**config.mk**
```make
export PLATFORM = asap7
export DESIGN_NAME = mips_bus_arbiter_flat
export DESIGN_NICKNAME = d
export VERILOG_FILES = /design/src/rtl/mips_bus_arbiter_pkg.sv /design/src/rtl/mips_bus_arbiter_if.sv /design/src/rtl/mips_bus_arbiter_rr2.sv /design/src/rtl/mips_bus_arbiter.sv /design/src/flat_wrapper.sv
export SDC_FILE = /design/constraint.sdc
export NUM_CORES = 1
export LEC_CHECK = 0
export BUFFER_PORTS_ARGS = -buffer_cell BUFx2_ASAP7_75t_R
export CORE_MARGIN = 1
export CORE_UTILIZATION = 56
export CORNER = BC
export CTS_CLUSTER_DIAMETER = 25
export CTS_CLUSTER_SIZE = 30
export DETAILED_ROUTE_END_ITERATION = 8
export PLACE_DENSITY = 0.88
export SYNTH_ARGS = -nofsm -noshare
export SYNTH_HDL_FRONTEND = slang
export SYNTH_SLANG_ARGS = --single-unit
```
**constraint.sdc**
```tcl
# times in ps, capacitances in fF
create_clock -name clk -period 300 [get_ports clk]
set_input_delay 30 -clock clk [delete_from_list [all_inputs] [get_ports clk]]
set_output_delay 30 -clock clk [all_outputs]
set_load 0.5 [all_outputs]
```
**src/rtl/mips_bus_arbiter_pkg.sv**
```systemverilog
// Shared types and constants for the I/D bus arbiter.
package mips_bus_arbiter_pkg;

  typedef enum logic {
    PortI = 1'b0,
    PortD = 1'b1
  } port_t;

  typedef logic [1:0] arb_state_t;

  localparam arb_state_t StIdle = 2'd0;
  localparam arb_state_t StBusy = 2'd1;
  localparam arb_state_t StTurn = 2'd2;

  localparam logic [31:0] DEFAULT_ABORT_DATA = 32'hDEADBEEF;

endpackage

```
**src/rtl/mips_bus_arbiter_if.sv**
```systemverilog
// Avalon-style memory bus: master drives command, slave returns data and stall.
interface mips_bus_arbiter_if #(
  parameter int unsigned ADDR_W = 32,
  parameter int unsigned DATA_W = 32
);
  logic                  read;
  logic                  write;
  logic [ADDR_W-1:0]     address;
  logic [DATA_W/8-1:0]   byteenable;
  logic [DATA_W-1:0]     writedata;
  logic [DATA_W-1:0]     readdata;
  logic                  waitrequest;

  modport master (
    output read, write, address, byteenable, writedata,
    input  readdata, waitrequest
  );

  modport slave (
    input  read, write, address, byteenable, writedata,
    output readdata, waitrequest
  );
endinterface

```
**src/rtl/mips_bus_arbiter_rr2.sv**
```systemverilog
// Two-requester picker: alternates on contention or gives the data port fixed priority.
module mips_bus_arbiter_rr2
  import mips_bus_arbiter_pkg::*;
#(
  parameter bit ROUND_ROBIN = 1'b1
) (
  input  logic  req_ifetch_i,
  input  logic  req_data_i,
  input  port_t last_grant_i,
  output logic  gnt_valid_o,
  output port_t gnt_o
);

  always_comb begin
    gnt_valid_o = req_ifetch_i | req_data_i;
    gnt_o       = PortI;
    if (req_ifetch_i && req_data_i) begin
      gnt_o = (ROUND_ROBIN && (last_grant_i == PortD)) ? PortI : PortD;
    end else if (req_data_i) begin
      gnt_o = PortD;
    end
  end

endmodule

```
**src/rtl/mips_bus_arbiter.sv**
```systemverilog
// Shares one memory bus between the CPU fetch and data ports; one registered
// transaction owns the slave at a time, with a watchdog that aborts hung slaves.
module mips_bus_arbiter
  import mips_bus_arbiter_pkg::*;
#(
  parameter int unsigned       ADDR_W      = 32,
  parameter int unsigned       DATA_W      = 32,
  parameter bit                ROUND_ROBIN = 1'b1,
  parameter int unsigned       TIMEOUT     = 64,
  parameter logic [DATA_W-1:0] ABORT_DATA  = DEFAULT_ABORT_DATA
) (
  input  logic               clk,
  input  logic               reset,
  mips_bus_arbiter_if.slave  i_bus,
  mips_bus_arbiter_if.slave  d_bus,
  mips_bus_arbiter_if.master s_bus,
  output logic               timeout_err,
  output logic               protocol_err
);

  localparam int unsigned    BE_W    = DATA_W / 8;
  localparam int unsigned    WD_W    = $clog2(TIMEOUT) + 1;
  localparam logic [WD_W-1:0] WD_LAST = WD_W'(TIMEOUT - 1);

  arb_state_t        state_q, state_d;
  port_t             owner_q, owner_d;
  port_t             last_grant_q, last_grant_d;
  logic              s_read_q, s_read_d;
  logic              s_write_q, s_write_d;
  logic [ADDR_W-1:0] s_addr_q, s_addr_d;
  logic [BE_W-1:0]   s_be_q, s_be_d;
  logic [DATA_W-1:0] s_wdata_q, s_wdata_d;
  logic [WD_W-1:0]   wdog_q, wdog_d;
  logic              timeout_err_q, timeout_err_d;
  logic              protocol_err_q, protocol_err_d;
  logic [DATA_W-1:0] i_rdata_q, i_rdata_d;
  logic [DATA_W-1:0] d_rdata_q, d_rdata_d;

  logic              req_i, req_d;
  logic              gnt_valid;
  port_t             gnt;
  logic              busy, abort, done;
  logic              deliver_i, deliver_d;
  logic [DATA_W-1:0] ret_data;
  logic              win_rd, win_wr;
  logic [ADDR_W-1:0] win_addr;
  logic [BE_W-1:0]   win_be;
  logic [DATA_W-1:0] win_wdata;

  assign req_i = i_bus.read | i_bus.write;
  assign req_d = d_bus.read | d_bus.write;

  mips_bus_arbiter_rr2 #(
    .ROUND_ROBIN (ROUND_ROBIN)
  ) u_rr2 (
    .req_ifetch_i (req_i),
    .req_data_i   (req_d),
    .last_grant_i (last_grant_q),
    .gnt_valid_o  (gnt_valid),
    .gnt_o        (gnt)
  );

  assign busy     = (state_q == StBusy);
  assign abort    = busy && s_bus.waitrequest && (wdog_q == WD_LAST);
  assign done     = busy && (!s_bus.waitrequest || abort);
  assign ret_data = abort ? ABORT_DATA : s_bus.readdata;

  // A master that dropped its request mid-transaction never sees the result.
  assign deliver_i = done && (owner_q == PortI) && req_i;
  assign deliver_d = done && (owner_q == PortD) && req_d;

  assign i_bus.waitrequest = ~deliver_i;
  assign d_bus.waitrequest = ~deliver_d;
  assign i_bus.readdata    = deliver_i ? ret_data : i_rdata_q;
  assign d_bus.readdata    = deliver_d ? ret_data : d_rdata_q;

  assign s_bus.read       = s_read_q;
  assign s_bus.write      = s_write_q;
  assign s_bus.address    = s_addr_q;
  assign s_bus.byteenable = s_be_q;
  assign s_bus.writedata  = s_wdata_q;

  assign timeout_err  = timeout_err_q;
  assign protocol_err = protocol_err_q;

  always_comb begin
    win_rd    = (gnt == PortD) ? d_bus.read       : i_bus.read;
    win_wr    = (gnt == PortD) ? d_bus.write      : i_bus.write;
    win_addr  = (gnt == PortD) ? d_bus.address    : i_bus.address;
    win_be    = (gnt == PortD) ? d_bus.byteenable : i_bus.byteenable;
    win_wdata = (gnt == PortD) ? d_bus.writedata  : i_bus.writedata;
  end

  always_comb begin
    state_d        = state_q;
    owner_d        = owner_q;
    last_grant_d   = last_grant_q;
    s_read_d       = s_read_q;
    s_write_d      = s_write_q;
    s_addr_d       = s_addr_q;
    s_be_d         = s_be_q;
    s_wdata_d      = s_wdata_q;
    wdog_d         = wdog_q;
    timeout_err_d  = timeout_err_q;
    protocol_err_d = protocol_err_q;
    i_rdata_d      = deliver_i ? ret_data : i_rdata_q;
    d_rdata_d      = deliver_d ? ret_data : d_rdata_q;

    case (state_q)
      StIdle: begin
        if (gnt_valid) begin
          state_d      = StBusy;
          owner_d      = gnt;
          last_grant_d = gnt;
          // Read and write together is illegal; the write wins.
          s_write_d    = win_wr;
          s_read_d     = win_rd & ~win_wr;
          s_addr_d     = win_addr;
          s_be_d       = win_be;
          s_wdata_d    = win_wdata;
          wdog_d       = '0;
          if (win_rd && win_wr) protocol_err_d = 1'b1;
        end
      end
      StBusy: begin
        if (done) begin
          state_d   = StTurn;
          s_read_d  = 1'b0;
          s_write_d = 1'b0;
          if (abort) timeout_err_d = 1'b1;
        end else begin
          wdog_d = wdog_q + WD_W'(1);
        end
      end
      StTurn:  state_d = StIdle;
      default: state_d = StIdle;
    endcase
  end

  always_ff @(posedge clk or negedge reset) begin
    if (!reset) begin
      state_q        <= StIdle;
      owner_q        <= PortI;
      last_grant_q   <= PortI;
      s_read_q       <= 1'b0;
      s_write_q      <= 1'b0;
      s_addr_q       <= '0;
      s_be_q         <= '0;
      s_wdata_q      <= '0;
      wdog_q         <= '0;
      timeout_err_q  <= 1'b0;
      protocol_err_q <= 1'b0;
      i_rdata_q      <= '0;
      d_rdata_q      <= '0;
    end else begin
      state_q        <= state_d;
      owner_q        <= owner_d;
      last_grant_q   <= last_grant_d;
      s_read_q       <= s_read_d;
      s_write_q      <= s_write_d;
      s_addr_q       <= s_addr_d;
      s_be_q         <= s_be_d;
      s_wdata_q      <= s_wdata_d;
      wdog_q         <= wdog_d;
      timeout_err_q  <= timeout_err_d;
      protocol_err_q <= protocol_err_d;
      i_rdata_q      <= i_rdata_d;
      d_rdata_q      <= d_rdata_d;
    end
  end

endmodule

```
**src/flat_wrapper.sv**
```systemverilog
// flat-port wrapper written by rule: the top's interface ports become plain ports
module mips_bus_arbiter_flat import mips_bus_arbiter_pkg::*;
#(
  parameter int unsigned       ADDR_W      = 32,
  parameter int unsigned       DATA_W      = 32,
  parameter bit                ROUND_ROBIN = 1'b1,
  parameter int unsigned       TIMEOUT     = 64,
  parameter logic [DATA_W-1:0] ABORT_DATA  = DEFAULT_ABORT_DATA
)
  (clk, reset, timeout_err, protocol_err, i_bus_read, i_bus_write, i_bus_address, i_bus_byteenable, i_bus_writedata, i_bus_readdata, i_bus_waitrequest, d_bus_read, d_bus_write, d_bus_address, d_bus_byteenable, d_bus_writedata, d_bus_readdata, d_bus_waitrequest, s_bus_read, s_bus_write, s_bus_address, s_bus_byteenable, s_bus_writedata, s_bus_readdata, s_bus_waitrequest);
  mips_bus_arbiter_if #(.ADDR_W(ADDR_W), .DATA_W(DATA_W)) i_bus_i ();
  mips_bus_arbiter_if #(.ADDR_W(ADDR_W), .DATA_W(DATA_W)) d_bus_i ();
  mips_bus_arbiter_if #(.ADDR_W(ADDR_W), .DATA_W(DATA_W)) s_bus_i ();
  input  logic clk;
  input  logic reset;
  output logic timeout_err;
  output logic protocol_err;
  input wire logic [$bits(i_bus_i.read)-1:0] i_bus_read;
  input wire logic [$bits(i_bus_i.write)-1:0] i_bus_write;
  input wire logic [$bits(i_bus_i.address)-1:0] i_bus_address;
  input wire logic [$bits(i_bus_i.byteenable)-1:0] i_bus_byteenable;
  input wire logic [$bits(i_bus_i.writedata)-1:0] i_bus_writedata;
  output wire logic [$bits(i_bus_i.readdata)-1:0] i_bus_readdata;
  output wire logic [$bits(i_bus_i.waitrequest)-1:0] i_bus_waitrequest;
  input wire logic [$bits(d_bus_i.read)-1:0] d_bus_read;
  input wire logic [$bits(d_bus_i.write)-1:0] d_bus_write;
  input wire logic [$bits(d_bus_i.address)-1:0] d_bus_address;
  input wire logic [$bits(d_bus_i.byteenable)-1:0] d_bus_byteenable;
  input wire logic [$bits(d_bus_i.writedata)-1:0] d_bus_writedata;
  output wire logic [$bits(d_bus_i.readdata)-1:0] d_bus_readdata;
  output wire logic [$bits(d_bus_i.waitrequest)-1:0] d_bus_waitrequest;
  output wire logic [$bits(s_bus_i.read)-1:0] s_bus_read;
  output wire logic [$bits(s_bus_i.write)-1:0] s_bus_write;
  output wire logic [$bits(s_bus_i.address)-1:0] s_bus_address;
  output wire logic [$bits(s_bus_i.byteenable)-1:0] s_bus_byteenable;
  output wire logic [$bits(s_bus_i.writedata)-1:0] s_bus_writedata;
  input wire logic [$bits(s_bus_i.readdata)-1:0] s_bus_readdata;
  input wire logic [$bits(s_bus_i.waitrequest)-1:0] s_bus_waitrequest;
  assign i_bus_i.read = i_bus_read;
  assign i_bus_i.write = i_bus_write;
  assign i_bus_i.address = i_bus_address;
  assign i_bus_i.byteenable = i_bus_byteenable;
  assign i_bus_i.writedata = i_bus_writedata;
  assign i_bus_readdata = i_bus_i.readdata;
  assign i_bus_waitrequest = i_bus_i.waitrequest;
  assign d_bus_i.read = d_bus_read;
  assign d_bus_i.write = d_bus_write;
  assign d_bus_i.address = d_bus_address;
  assign d_bus_i.byteenable = d_bus_byteenable;
  assign d_bus_i.writedata = d_bus_writedata;
  assign d_bus_readdata = d_bus_i.readdata;
  assign d_bus_waitrequest = d_bus_i.waitrequest;
  assign s_bus_read = s_bus_i.read;
  assign s_bus_write = s_bus_i.write;
  assign s_bus_address = s_bus_i.address;
  assign s_bus_byteenable = s_bus_i.byteenable;
  assign s_bus_writedata = s_bus_i.writedata;
  assign s_bus_i.readdata = s_bus_readdata;
  assign s_bus_i.waitrequest = s_bus_waitrequest;
  mips_bus_arbiter #(.ADDR_W(ADDR_W), .DATA_W(DATA_W), .ROUND_ROBIN(ROUND_ROBIN), .TIMEOUT(TIMEOUT), .ABORT_DATA(ABORT_DATA)) u_core (.clk(clk), .reset(reset), .i_bus(i_bus_i), .d_bus(d_bus_i), .s_bus(s_bus_i), .timeout_err(timeout_err), .protocol_err(protocol_err));
endmodule
```
==> results of run 1 <==
==> sequential cells by signal, indices dropped and copies added (netlist names) <==
register                 cells
u_core.s_bus.read            1
u_core.owner_q               1
u_core.state_q               2
u_core.i_rdata_q            32
u_core.timeout_err           1
u_core.s_bus.writedata      32
u_core.wdog_q                7
u_core.s_bus.byteenable      4
u_core.protocol_err          1
u_core.s_bus.address        32
u_core.d_rdata_q            32
u_core.s_bus.write           1
==> critical path, cell delays in order (launching register included) <==
cell	delay [ps]
DFFASRHQNx1	47
OR4x1	33
OA31x2	21
OR4x2	43
BUFx3	22
AO32x1	27
BUFx3	16
==> routing by layer <==
layer  vias to the layer above  GRT usage [%]  routed length [µm]
M7                           -              0                   0
M6                           0              0                   0
M5                           2           5.40                 192
M4                         221           6.79                 505
M3                        1048           27.7                1500
M2                        5225           29.6                 866
M1                        3614              -                   -
==> Yosys cell counts, drive strengths merged, types with 5 or more instances <==
library cell / instances / share of area (%)
DFFASRHQN: 146 / 50
INV: 127 / 5.0
NAND2: 73 / 5.8
AO21: 72 / 5.7
OA21: 72 / 6.6
OA211: 69 / 7.3
BUF: 67 / 4.6
AND3: 56 / 4.4
AOI21: 51 / 5.4
AO32: 17 / 1.8
AND2: 5 / 0.40
==> worst min-delay path by stage <==
stage	end	slack (ps)	cells past startpoint	from
after floorplan	u_core.d_rdata_q[0]$_DFF_PN0_	13	0	reset
after global placement	u_core.timeout_err$_DFFE_PN0P_	37	1	u_core.timeout_err$_DFFE_PN0P_
after detailed placement	u_core.i_rdata_q[12]$_DFF_PN0_	37	1	u_core.i_rdata_q[12]$_DFF_PN0_
after CTS	u_core.protocol_err$_DFFE_PN0P_	0.4	3	d_bus_read
after global routing	u_core.s_bus.address[13]$_DFFE_PN0P_	3	4	i_bus_address[13]
final	u_core.s_bus.address[14]$_DFFE_PN0P_	6	4	i_bus_address[14]
==> layout make-up <==
cell class                      count  area, µm²
Multi-Input combinational cell    443       44.6
Fill cell                         799       37.4
Sequential cell                   146       55.3
Clock inverter                     12       1.78
Timing Repair Buffer              459       34.6
Inverter                          127       5.55
Tap cell                          102       2.97
Clock buffer                       20       3.95
Tie cell                          146       6.39
==> where the power goes <==
group          switching (mW)  total, mW  internal, mW
logic                   0.949       2.01          1.06
clock network           0.325      0.719         0.395
registers               0.225       1.49          1.26
==> cells in the final DEF, fill, tap and decap left out, types with 16 or more instances in the layout <==
cell type and instances:
BUFx2 420, DFFASRHQNx1 146, TIEHIx1 146, INVx1 127, NAND2x1 73, OA21x2 72
AO21x1 71, OA211x2 69, AND3x1 56, AOI21x1 51, BUFx3 31, AO32x1 17
BUFx10 16
==> timing repair <==
| action | in CTS | in global routing |
|---|---|---|
| endpoints found under the setup margin | 58 | 53 |
| endpoints found under the hold margin | 167 | 2 |
| hold buffers | 114 | 3 |
| setup buffers | 6 | 6 |
| resized for setup | 4 | 11 |
| gates cloned | 0 | 1 |
| pin swaps | 1 | 14 |
==> per-stage QoR <==
stage                     power, mW  area (µm²)  std cells  hold WS [ps]  worst slack, ps
after floorplan                2.81         117        929          13.1             80.4
after global placement         3.37         139       1293          37.4             43.2
after detailed placement       3.40         139       1293          37.3             38.0
after CTS                      4.17         154       1445         0.365            -1.27
after global routing           4.34         155       1455          3.27            -8.17
final                          4.22         155       1455          6.19            -4.68
==> cells by family after synthesis <==
kind of cell	share of synthesized area, %
other cells	0.0396
compound gates	28.2
flops	50.1
buf+inv	9.59
simple gates	12.1
==> metrics.md, run 1 <==
| Metric | Value |
|---|---|
| Status | `finished with violations` |
| Failing checks | `negative setup slack` |
| Seq/Total Area, Yosys | `50.1%` |
| RR Startpoint | `u_core.owner_q$_DFFE_PN0P_` |
| CP Data Arrival Time | `275 ps` |
| Root buf cell | `BUFx4` |
| GP Congestion | `slightly below 0.6` |
| Clock tree buffer depth | `2` |
| Setup CP Type | `flop to output pin` |
| DR DRC count | `0` |
| Hpwl dp | `2070 µm` |
| Synth cell types | `28` |
| Antenna diode count | `0` |
| Nature of the critical path startpoint | `flop` |
| Final period utilization | `102%` |
| Yosys warnings | `1` |
| Vias per std cell | `6.95` |
| Drt initial violations | `289` |
| CP endpoint | `d_bus_readdata[22]` |
| Largest net degree at the start of global routing | `74` |
| Die footprint | `258 µm²` |
| Avg Cell Area, Syn | `0.141 µm²` |
| Vias in the first global route | `9,186` |
| Layout cell share with drive strength beyond 1 | `47.8%` |
| Die Y | `16.1 µm` |
| Final cell utilization of the core | `80.6%` |
| Critical-path maximum fanout | `6` |
| CP startpoint | `u_core.wdog_q[1]$_DFFE_PN0P_` |
| Routed len/inst | `2.10 µm` |
| Final worst-path setup slack | `-4.68 ps` |
| DR pass1 iterations | `4` |
| Tot GR Track Use | `between 10% and 20%` |
| Netlist area before placement | `111 µm²` |
| Critical Path RT | `270 ps` |
| Area Overhead vs Synth | `40.4%` |
| Leak | `77.5 nW` |
| Clock skew | `4.50 ps` |
| TritonCTS Buffers | `17` |
| Pwr/cell area | `between 20,000 and 30,000 nW/µm²` |
| Worst Tran Pin Value | `between 200 and 250 ps` |
| Worst hold path class | `input port to flop` |
| Grt ovf | `0` |
| Clock insertion delay at the later pin of the skew report | `63 ps` |
| FF+latch count, synth | `146` |
| Max frequency | `roughly 3.3 GHz` |
| First-pass GRT wire length | `4710 µm` |
| Number of port buffers | `~310` |
| Final min period | `305 ps` |
| Die Span X | `16.1 µm` |
| Num rows | `roughly 50` |
| H-tree levels | `4` |
| Core Footprint | `193 µm²` |
| Reg clk slew, reported paths | `between 10 and 15 ps` |
| CTS tree | `done` |
| CTS sink count | `~150` |
| FF-to-FF End | `u_core.s_bus.address[20]$_DFFE_PN0P_` |
| Cells after Synth | `~780` |
| Final nets | `1,515` |
| Initial Util | `between 50% and 60%` |
| Slew margin rel. | `35.4%` |
| Final hold vios | `0` |
| Io pins | `around 310` |
| Worst setup EP type | `output pin` |
| Reg2Reg Setup Slack | `58 ps` |
| # setup viols final | `5` |
| Final wirelength | `3060 µm` |
| Final setup TNS | `-11.0 ps` |
| Max Cap Violations | `0` |
| R2r worst-path depth | `4` |
| Final max-slew violation count | `0` |
| Most used DFF post-synth | `DFFASRHQNx1` |
| Antenna viol nets, final | `0` |
| Worst vdd ir | `11,900 µV` |
| FFs w/ async S/R, synth | `100%` |
| DR vias | `approximately 10,000` |
| RSZ-0062 raised after global routing | `true` |
(Power assumes the default switching activity.)
==> inputs of run 2 (changes only) <==
--- a/config.mk
+++ b/config.mk
@@ -7,12 +7,12 @@
 export LEC_CHECK = 0
 export BUFFER_PORTS_ARGS = -buffer_cell BUFx2_ASAP7_75t_R
 export CORE_MARGIN = 1
-export CORE_UTILIZATION = 56
+export CORE_UTILIZATION = 47
 export CORNER = BC
 export CTS_CLUSTER_DIAMETER = 25
 export CTS_CLUSTER_SIZE = 30
 export DETAILED_ROUTE_END_ITERATION = 8
-export PLACE_DENSITY = 0.88
+export PLACE_DENSITY = 0.79
 export SYNTH_ARGS = -nofsm -noshare
 export SYNTH_HDL_FRONTEND = slang
 export SYNTH_SLANG_ARGS = --single-unit
==> constraint.sdc (replaced) <==
# times in ps, capacitances in fF
create_clock -name clk -period 250 [get_ports clk]
set_input_delay 25 -clock clk [delete_from_list [all_inputs] [get_ports clk]]
set_output_delay 25 -clock clk [all_outputs]
set_load 0.5 [all_outputs]
==> run 2 against run 1 <==
Against the previous run: register-to-register slack worse by 38 ps; the run still ends with negative setup slack unresolved; critical path depth stayed put; final cell count rose by 6.1%; critical endpoint is now d_bus_readdata[29]; count of clock-buffer cells in the layout stayed put; combinational power is 34% higher.
==> metrics.md, run 2 (same netlist as run 1, synthesis figures left out) <==
| Metric | Value |
|---|---|
| Sequential share of power | `33.0% (was 35.2%)` |
| Worst hold path class | `input port to flop (unchanged)` |
| CP Data Arrival Time | `263 ps (was 275 ps)` |
| Switching Power | `1.86 mW (was 1.50 mW)` |
| Critical Path RT | `225 ps (was 270 ps)` |
| Grt ovf | `0 (unchanged)` |
| Setup CP Type | `flop to output pin (unchanged)` |
| Max Cap Violations | `0 (unchanged)` |
| M3 WL | `1520 µm (was 1500 µm)` |
| Num rows | `56 (was 51)` |
| Hpwl dp | `2060 µm (was 2070 µm)` |
| CTS tree | `done (unchanged)` |
| RSZ-0062 raised after global routing | `true (unchanged)` |
| First-pass GRT wire length | `4760 µm (was 4710 µm)` |
| Nature of the critical path startpoint | `flop (unchanged)` |
| Io pins | `313 (unchanged)` |
| Tot GR Track Use | `12.2% (was 14.0%)` |
| Die Span X | `17.3 µm (was 16.1 µm)` |
| M2 WL | `999 µm (was 866 µm)` |
| Drt initial violations | `320 (was 289)` |
| TritonCTS Buffers | `17 (unchanged)` |
| Final min period | `between 200 and 300 ps` |
| Pwr Total | `5.37 mW (was 4.22 mW)` |
| Worst vdd ir | `13,000 µV (was 11,900 µV)` |
| Pwr/cell area | `32,700 nW/µm² (was 27,200 nW/µm²)` |
| Die Y | `17.3 µm (was 16.1 µm)` |
| Antenna diode count | `0 (unchanged)` |
| Largest net degree at the start of global routing | `111 (was 74)` |
| Area Overhead vs Synth | `48.6% (was 40.4%)` |
| Commonest non-fill, non-tap cell in the layout | `BUFx2 (unchanged)` |
| CP Cell Sequence | `OR4x1 -> OA31x2 -> OR4x2 -> BUFx10 -> AO32x1 -> BUFx3 (was OR4x1 -> OA31x2 -> OR4x2 -> BUFx3 -> AO32x1 -> BUFx3)` |
| Worst Tran Pin Value | `224 ps (was 207 ps)` |
| Int Power | `3.51 mW (was 2.72 mW)` |
| Final nets | `1,594 (was 1,515)` |
| Final wirelength | `3150 µm (was 3060 µm)` |
| Vias per std cell | `6.65 (was 6.95)` |
| Reg clk slew, reported paths | `15 ps (was 14 ps)` |
| Final cell utilization of the core | `71.1% (was 80.6%)` |
| Core Footprint | `231 µm² (was 193 µm²)` |
| Vias in the first global route | `9,368 (was 9,186)` |
| Root buf cell | `BUFx4 (unchanged)` |
| Max frequency | `3.47 GHz` |
| GP Congestion | `0.579 (was 0.587)` |
| Clock insertion delay at the later pin of the skew report | `62 ps (was 63 ps)` |
| Clock skew | `3.89 ps (was 4.50 ps)` |
| Layout cell share with drive strength beyond 1 | `50.8% (was 47.8%)` |
| H-tree levels | `4 (unchanged)` |
| Slew margin rel. | `30.1% (was 35.4%)` |
| Clock tree buffer depth | `2 (unchanged)` |
| Crit-path slowest cell | `DFFASRHQNx1 (unchanged)` |
| Number of port buffers | `312 (unchanged)` |
| Antenna viol nets, final | `0 (unchanged)` |
| Worst path max stage delay | `43 ps (was 47 ps)` |
| WP buf/inv | `2 (unchanged)` |
| DR pass1 iterations | `4 (unchanged)` |
| Status | `finished with violations (unchanged)` |
| DR vias | `10,274 (was 10,110)` |
| Final worst-path setup slack | `-38.1 ps (was -4.68 ps)` |
| Initial Util | `47.9% (was 57.4%)` |
| Commonest cells after routing, fill and taps aside | `BUFx2 (427), DFFASRHQNx1 (146), TIEHIx1 (146), INVx1 (126), BUFx3 (90) (was BUFx2 (420), DFFASRHQNx1 (146), TIEHIx1 (146), INVx1 (127), NAND2x1 (73))` |
| Failing checks | `negative setup slack (unchanged)` |
| Critical-path maximum fanout | `5 (was 6)` |
| Clock network power share | `16.7% (was 17.1%)` |
| CTS sink count | `146 (unchanged)` |
| M4 routed WL | `455 µm (was 505 µm)` |
| Final max-slew violation count | `0 (unchanged)` |
| Final hold vios | `0 (unchanged)` |
| Post-DP Area | `140 µm² (was 139 µm²)` |
| Largest delay share family, worst path | `simple AND/OR/NAND/NOR gates (unchanged)` |
| Final instance area | `164 µm² (was 155 µm²)` |
| Final period utilization | `115%` |
| Routed len/inst | `2.04 µm (was 2.10 µm)` |
| DR DRC count | `0 (unchanged)` |
| Leak | `86.7 nW (was 77.5 nW)` |
| Worst setup EP type | `output pin (unchanged)` |
| Logic gate share of total power | `50.3% (was 47.7%)` |
| Die footprint | `301 µm² (was 258 µm²)` |
| # setup viols final | `66 (was 5)` |
| Sw frac | `34.7% (was 35.5%)` |
==> run 2: cell count changes in the layout (fill, tap and decap cells not counted), sizes merged <==
cell,delta
INV,-2
BUF,+79
CKINVDC,+2
==> run 2: layer usage <==
layer  vias up  global-route usage, %
M1        3772                      -
M2        5361                   26.7
M3         951                   24.2
M4         188                   4.92
M5           2                   4.40
M6           0                      0
M7           -                      0
==> run 2: worst register-to-register path, stage by stage (launching register included) <==
cell and delay (ps):
DFFASRHQNx1 51, BUFx3 19, NAND2x1 9, AO21x2 24
BUFx24 24, NAND2x1 71, OA21x2 19
==> run 2: repair_timing <==
action / CTS / global route
resized for setup: 56 / 7
hold buffers: 130 / 24
endpoints found under the hold margin: 205 / 24
setup buffers: 27 / 20
cloned: 5 / 0
pin swaps: 15 / 14
endpoints found under the setup margin: 66 / 66
==> run 2: final timing paths <==
path	from	endpoint	slack, ps	depth (start not counted)
setup / recovery	u_core.wdog_q[3]$_DFFE_PN0P_	d_bus_readdata[29]	-38	6
hold / removal	s_bus_readdata[25]	u_core.d_rdata_q[25]$_DFF_PN0_	1	5
setup reg to reg	u_core.state_q[1]$_DFFE_PN0P_	u_core.s_bus.writedata[17]$_DFFE_PN0P_	20	6
hold reg to reg	u_core.timeout_err$_DFFE_PN0P_	u_core.timeout_err$_DFFE_PN0P_	37	1
max in group asynchronous	reset	u_core.i_rdata_q[12]$_DFF_PN0_	140	7
min in group asynchronous	reset	u_core.s_bus.writedata[15]$_DFFE_PN0P_	10	6
==> run 2: final cells by class <==
class | instances | area (µm²)
fill | 1115 | 66.8
sequential | 146 | 55.3
clock buffer | 20 | 4.01
timing repair buffer | 538 | 42.8
tap | 112 | 3.27
multi-input combinational | 443 | 44.6
tie | 146 | 6.39
inverter | 127 | 5.57
clock inverter | 12 | 2.33
==> run 2: through the flow <==
| step | worst slack [ps] | hold WS, ps | std cells | TNS (ps) |
|---|---|---|---|---|
| 2_1_floorplan | 35.4 | 8.10 | 929 | 0 |
| 4_1_cts | -38.4 | 0.0633 | 1500 | -1895 |
| 6_report | -38.1 | 1.45 | 1544 | -1912 |
| 3_5_place_dp | 17.6 | 18.9 | 1306 | 0 |
| 5_1_grt | -45.4 | -0.0464 | 1544 | -2425 |
| 3_3_place_gp | 20.0 | 18.8 | 1306 | 0 |
==> run 2: power by group through the flow <==
| stage | registers, mW | clock network, mW | logic [mW] |
|---|---|---|---|
| 3_5_place_dp | 1.79 | 0 | 2.32 |
| 3_3_place_gp | 1.79 | 0 | 2.30 |
| 5_1_grt | 1.79 | 0.929 | 2.81 |
| 6_report | 1.77 | 0.898 | 2.70 |
| 4_1_cts | 1.77 | 0.899 | 2.57 |
| 2_1_floorplan | 1.77 | 0 | 1.61 |
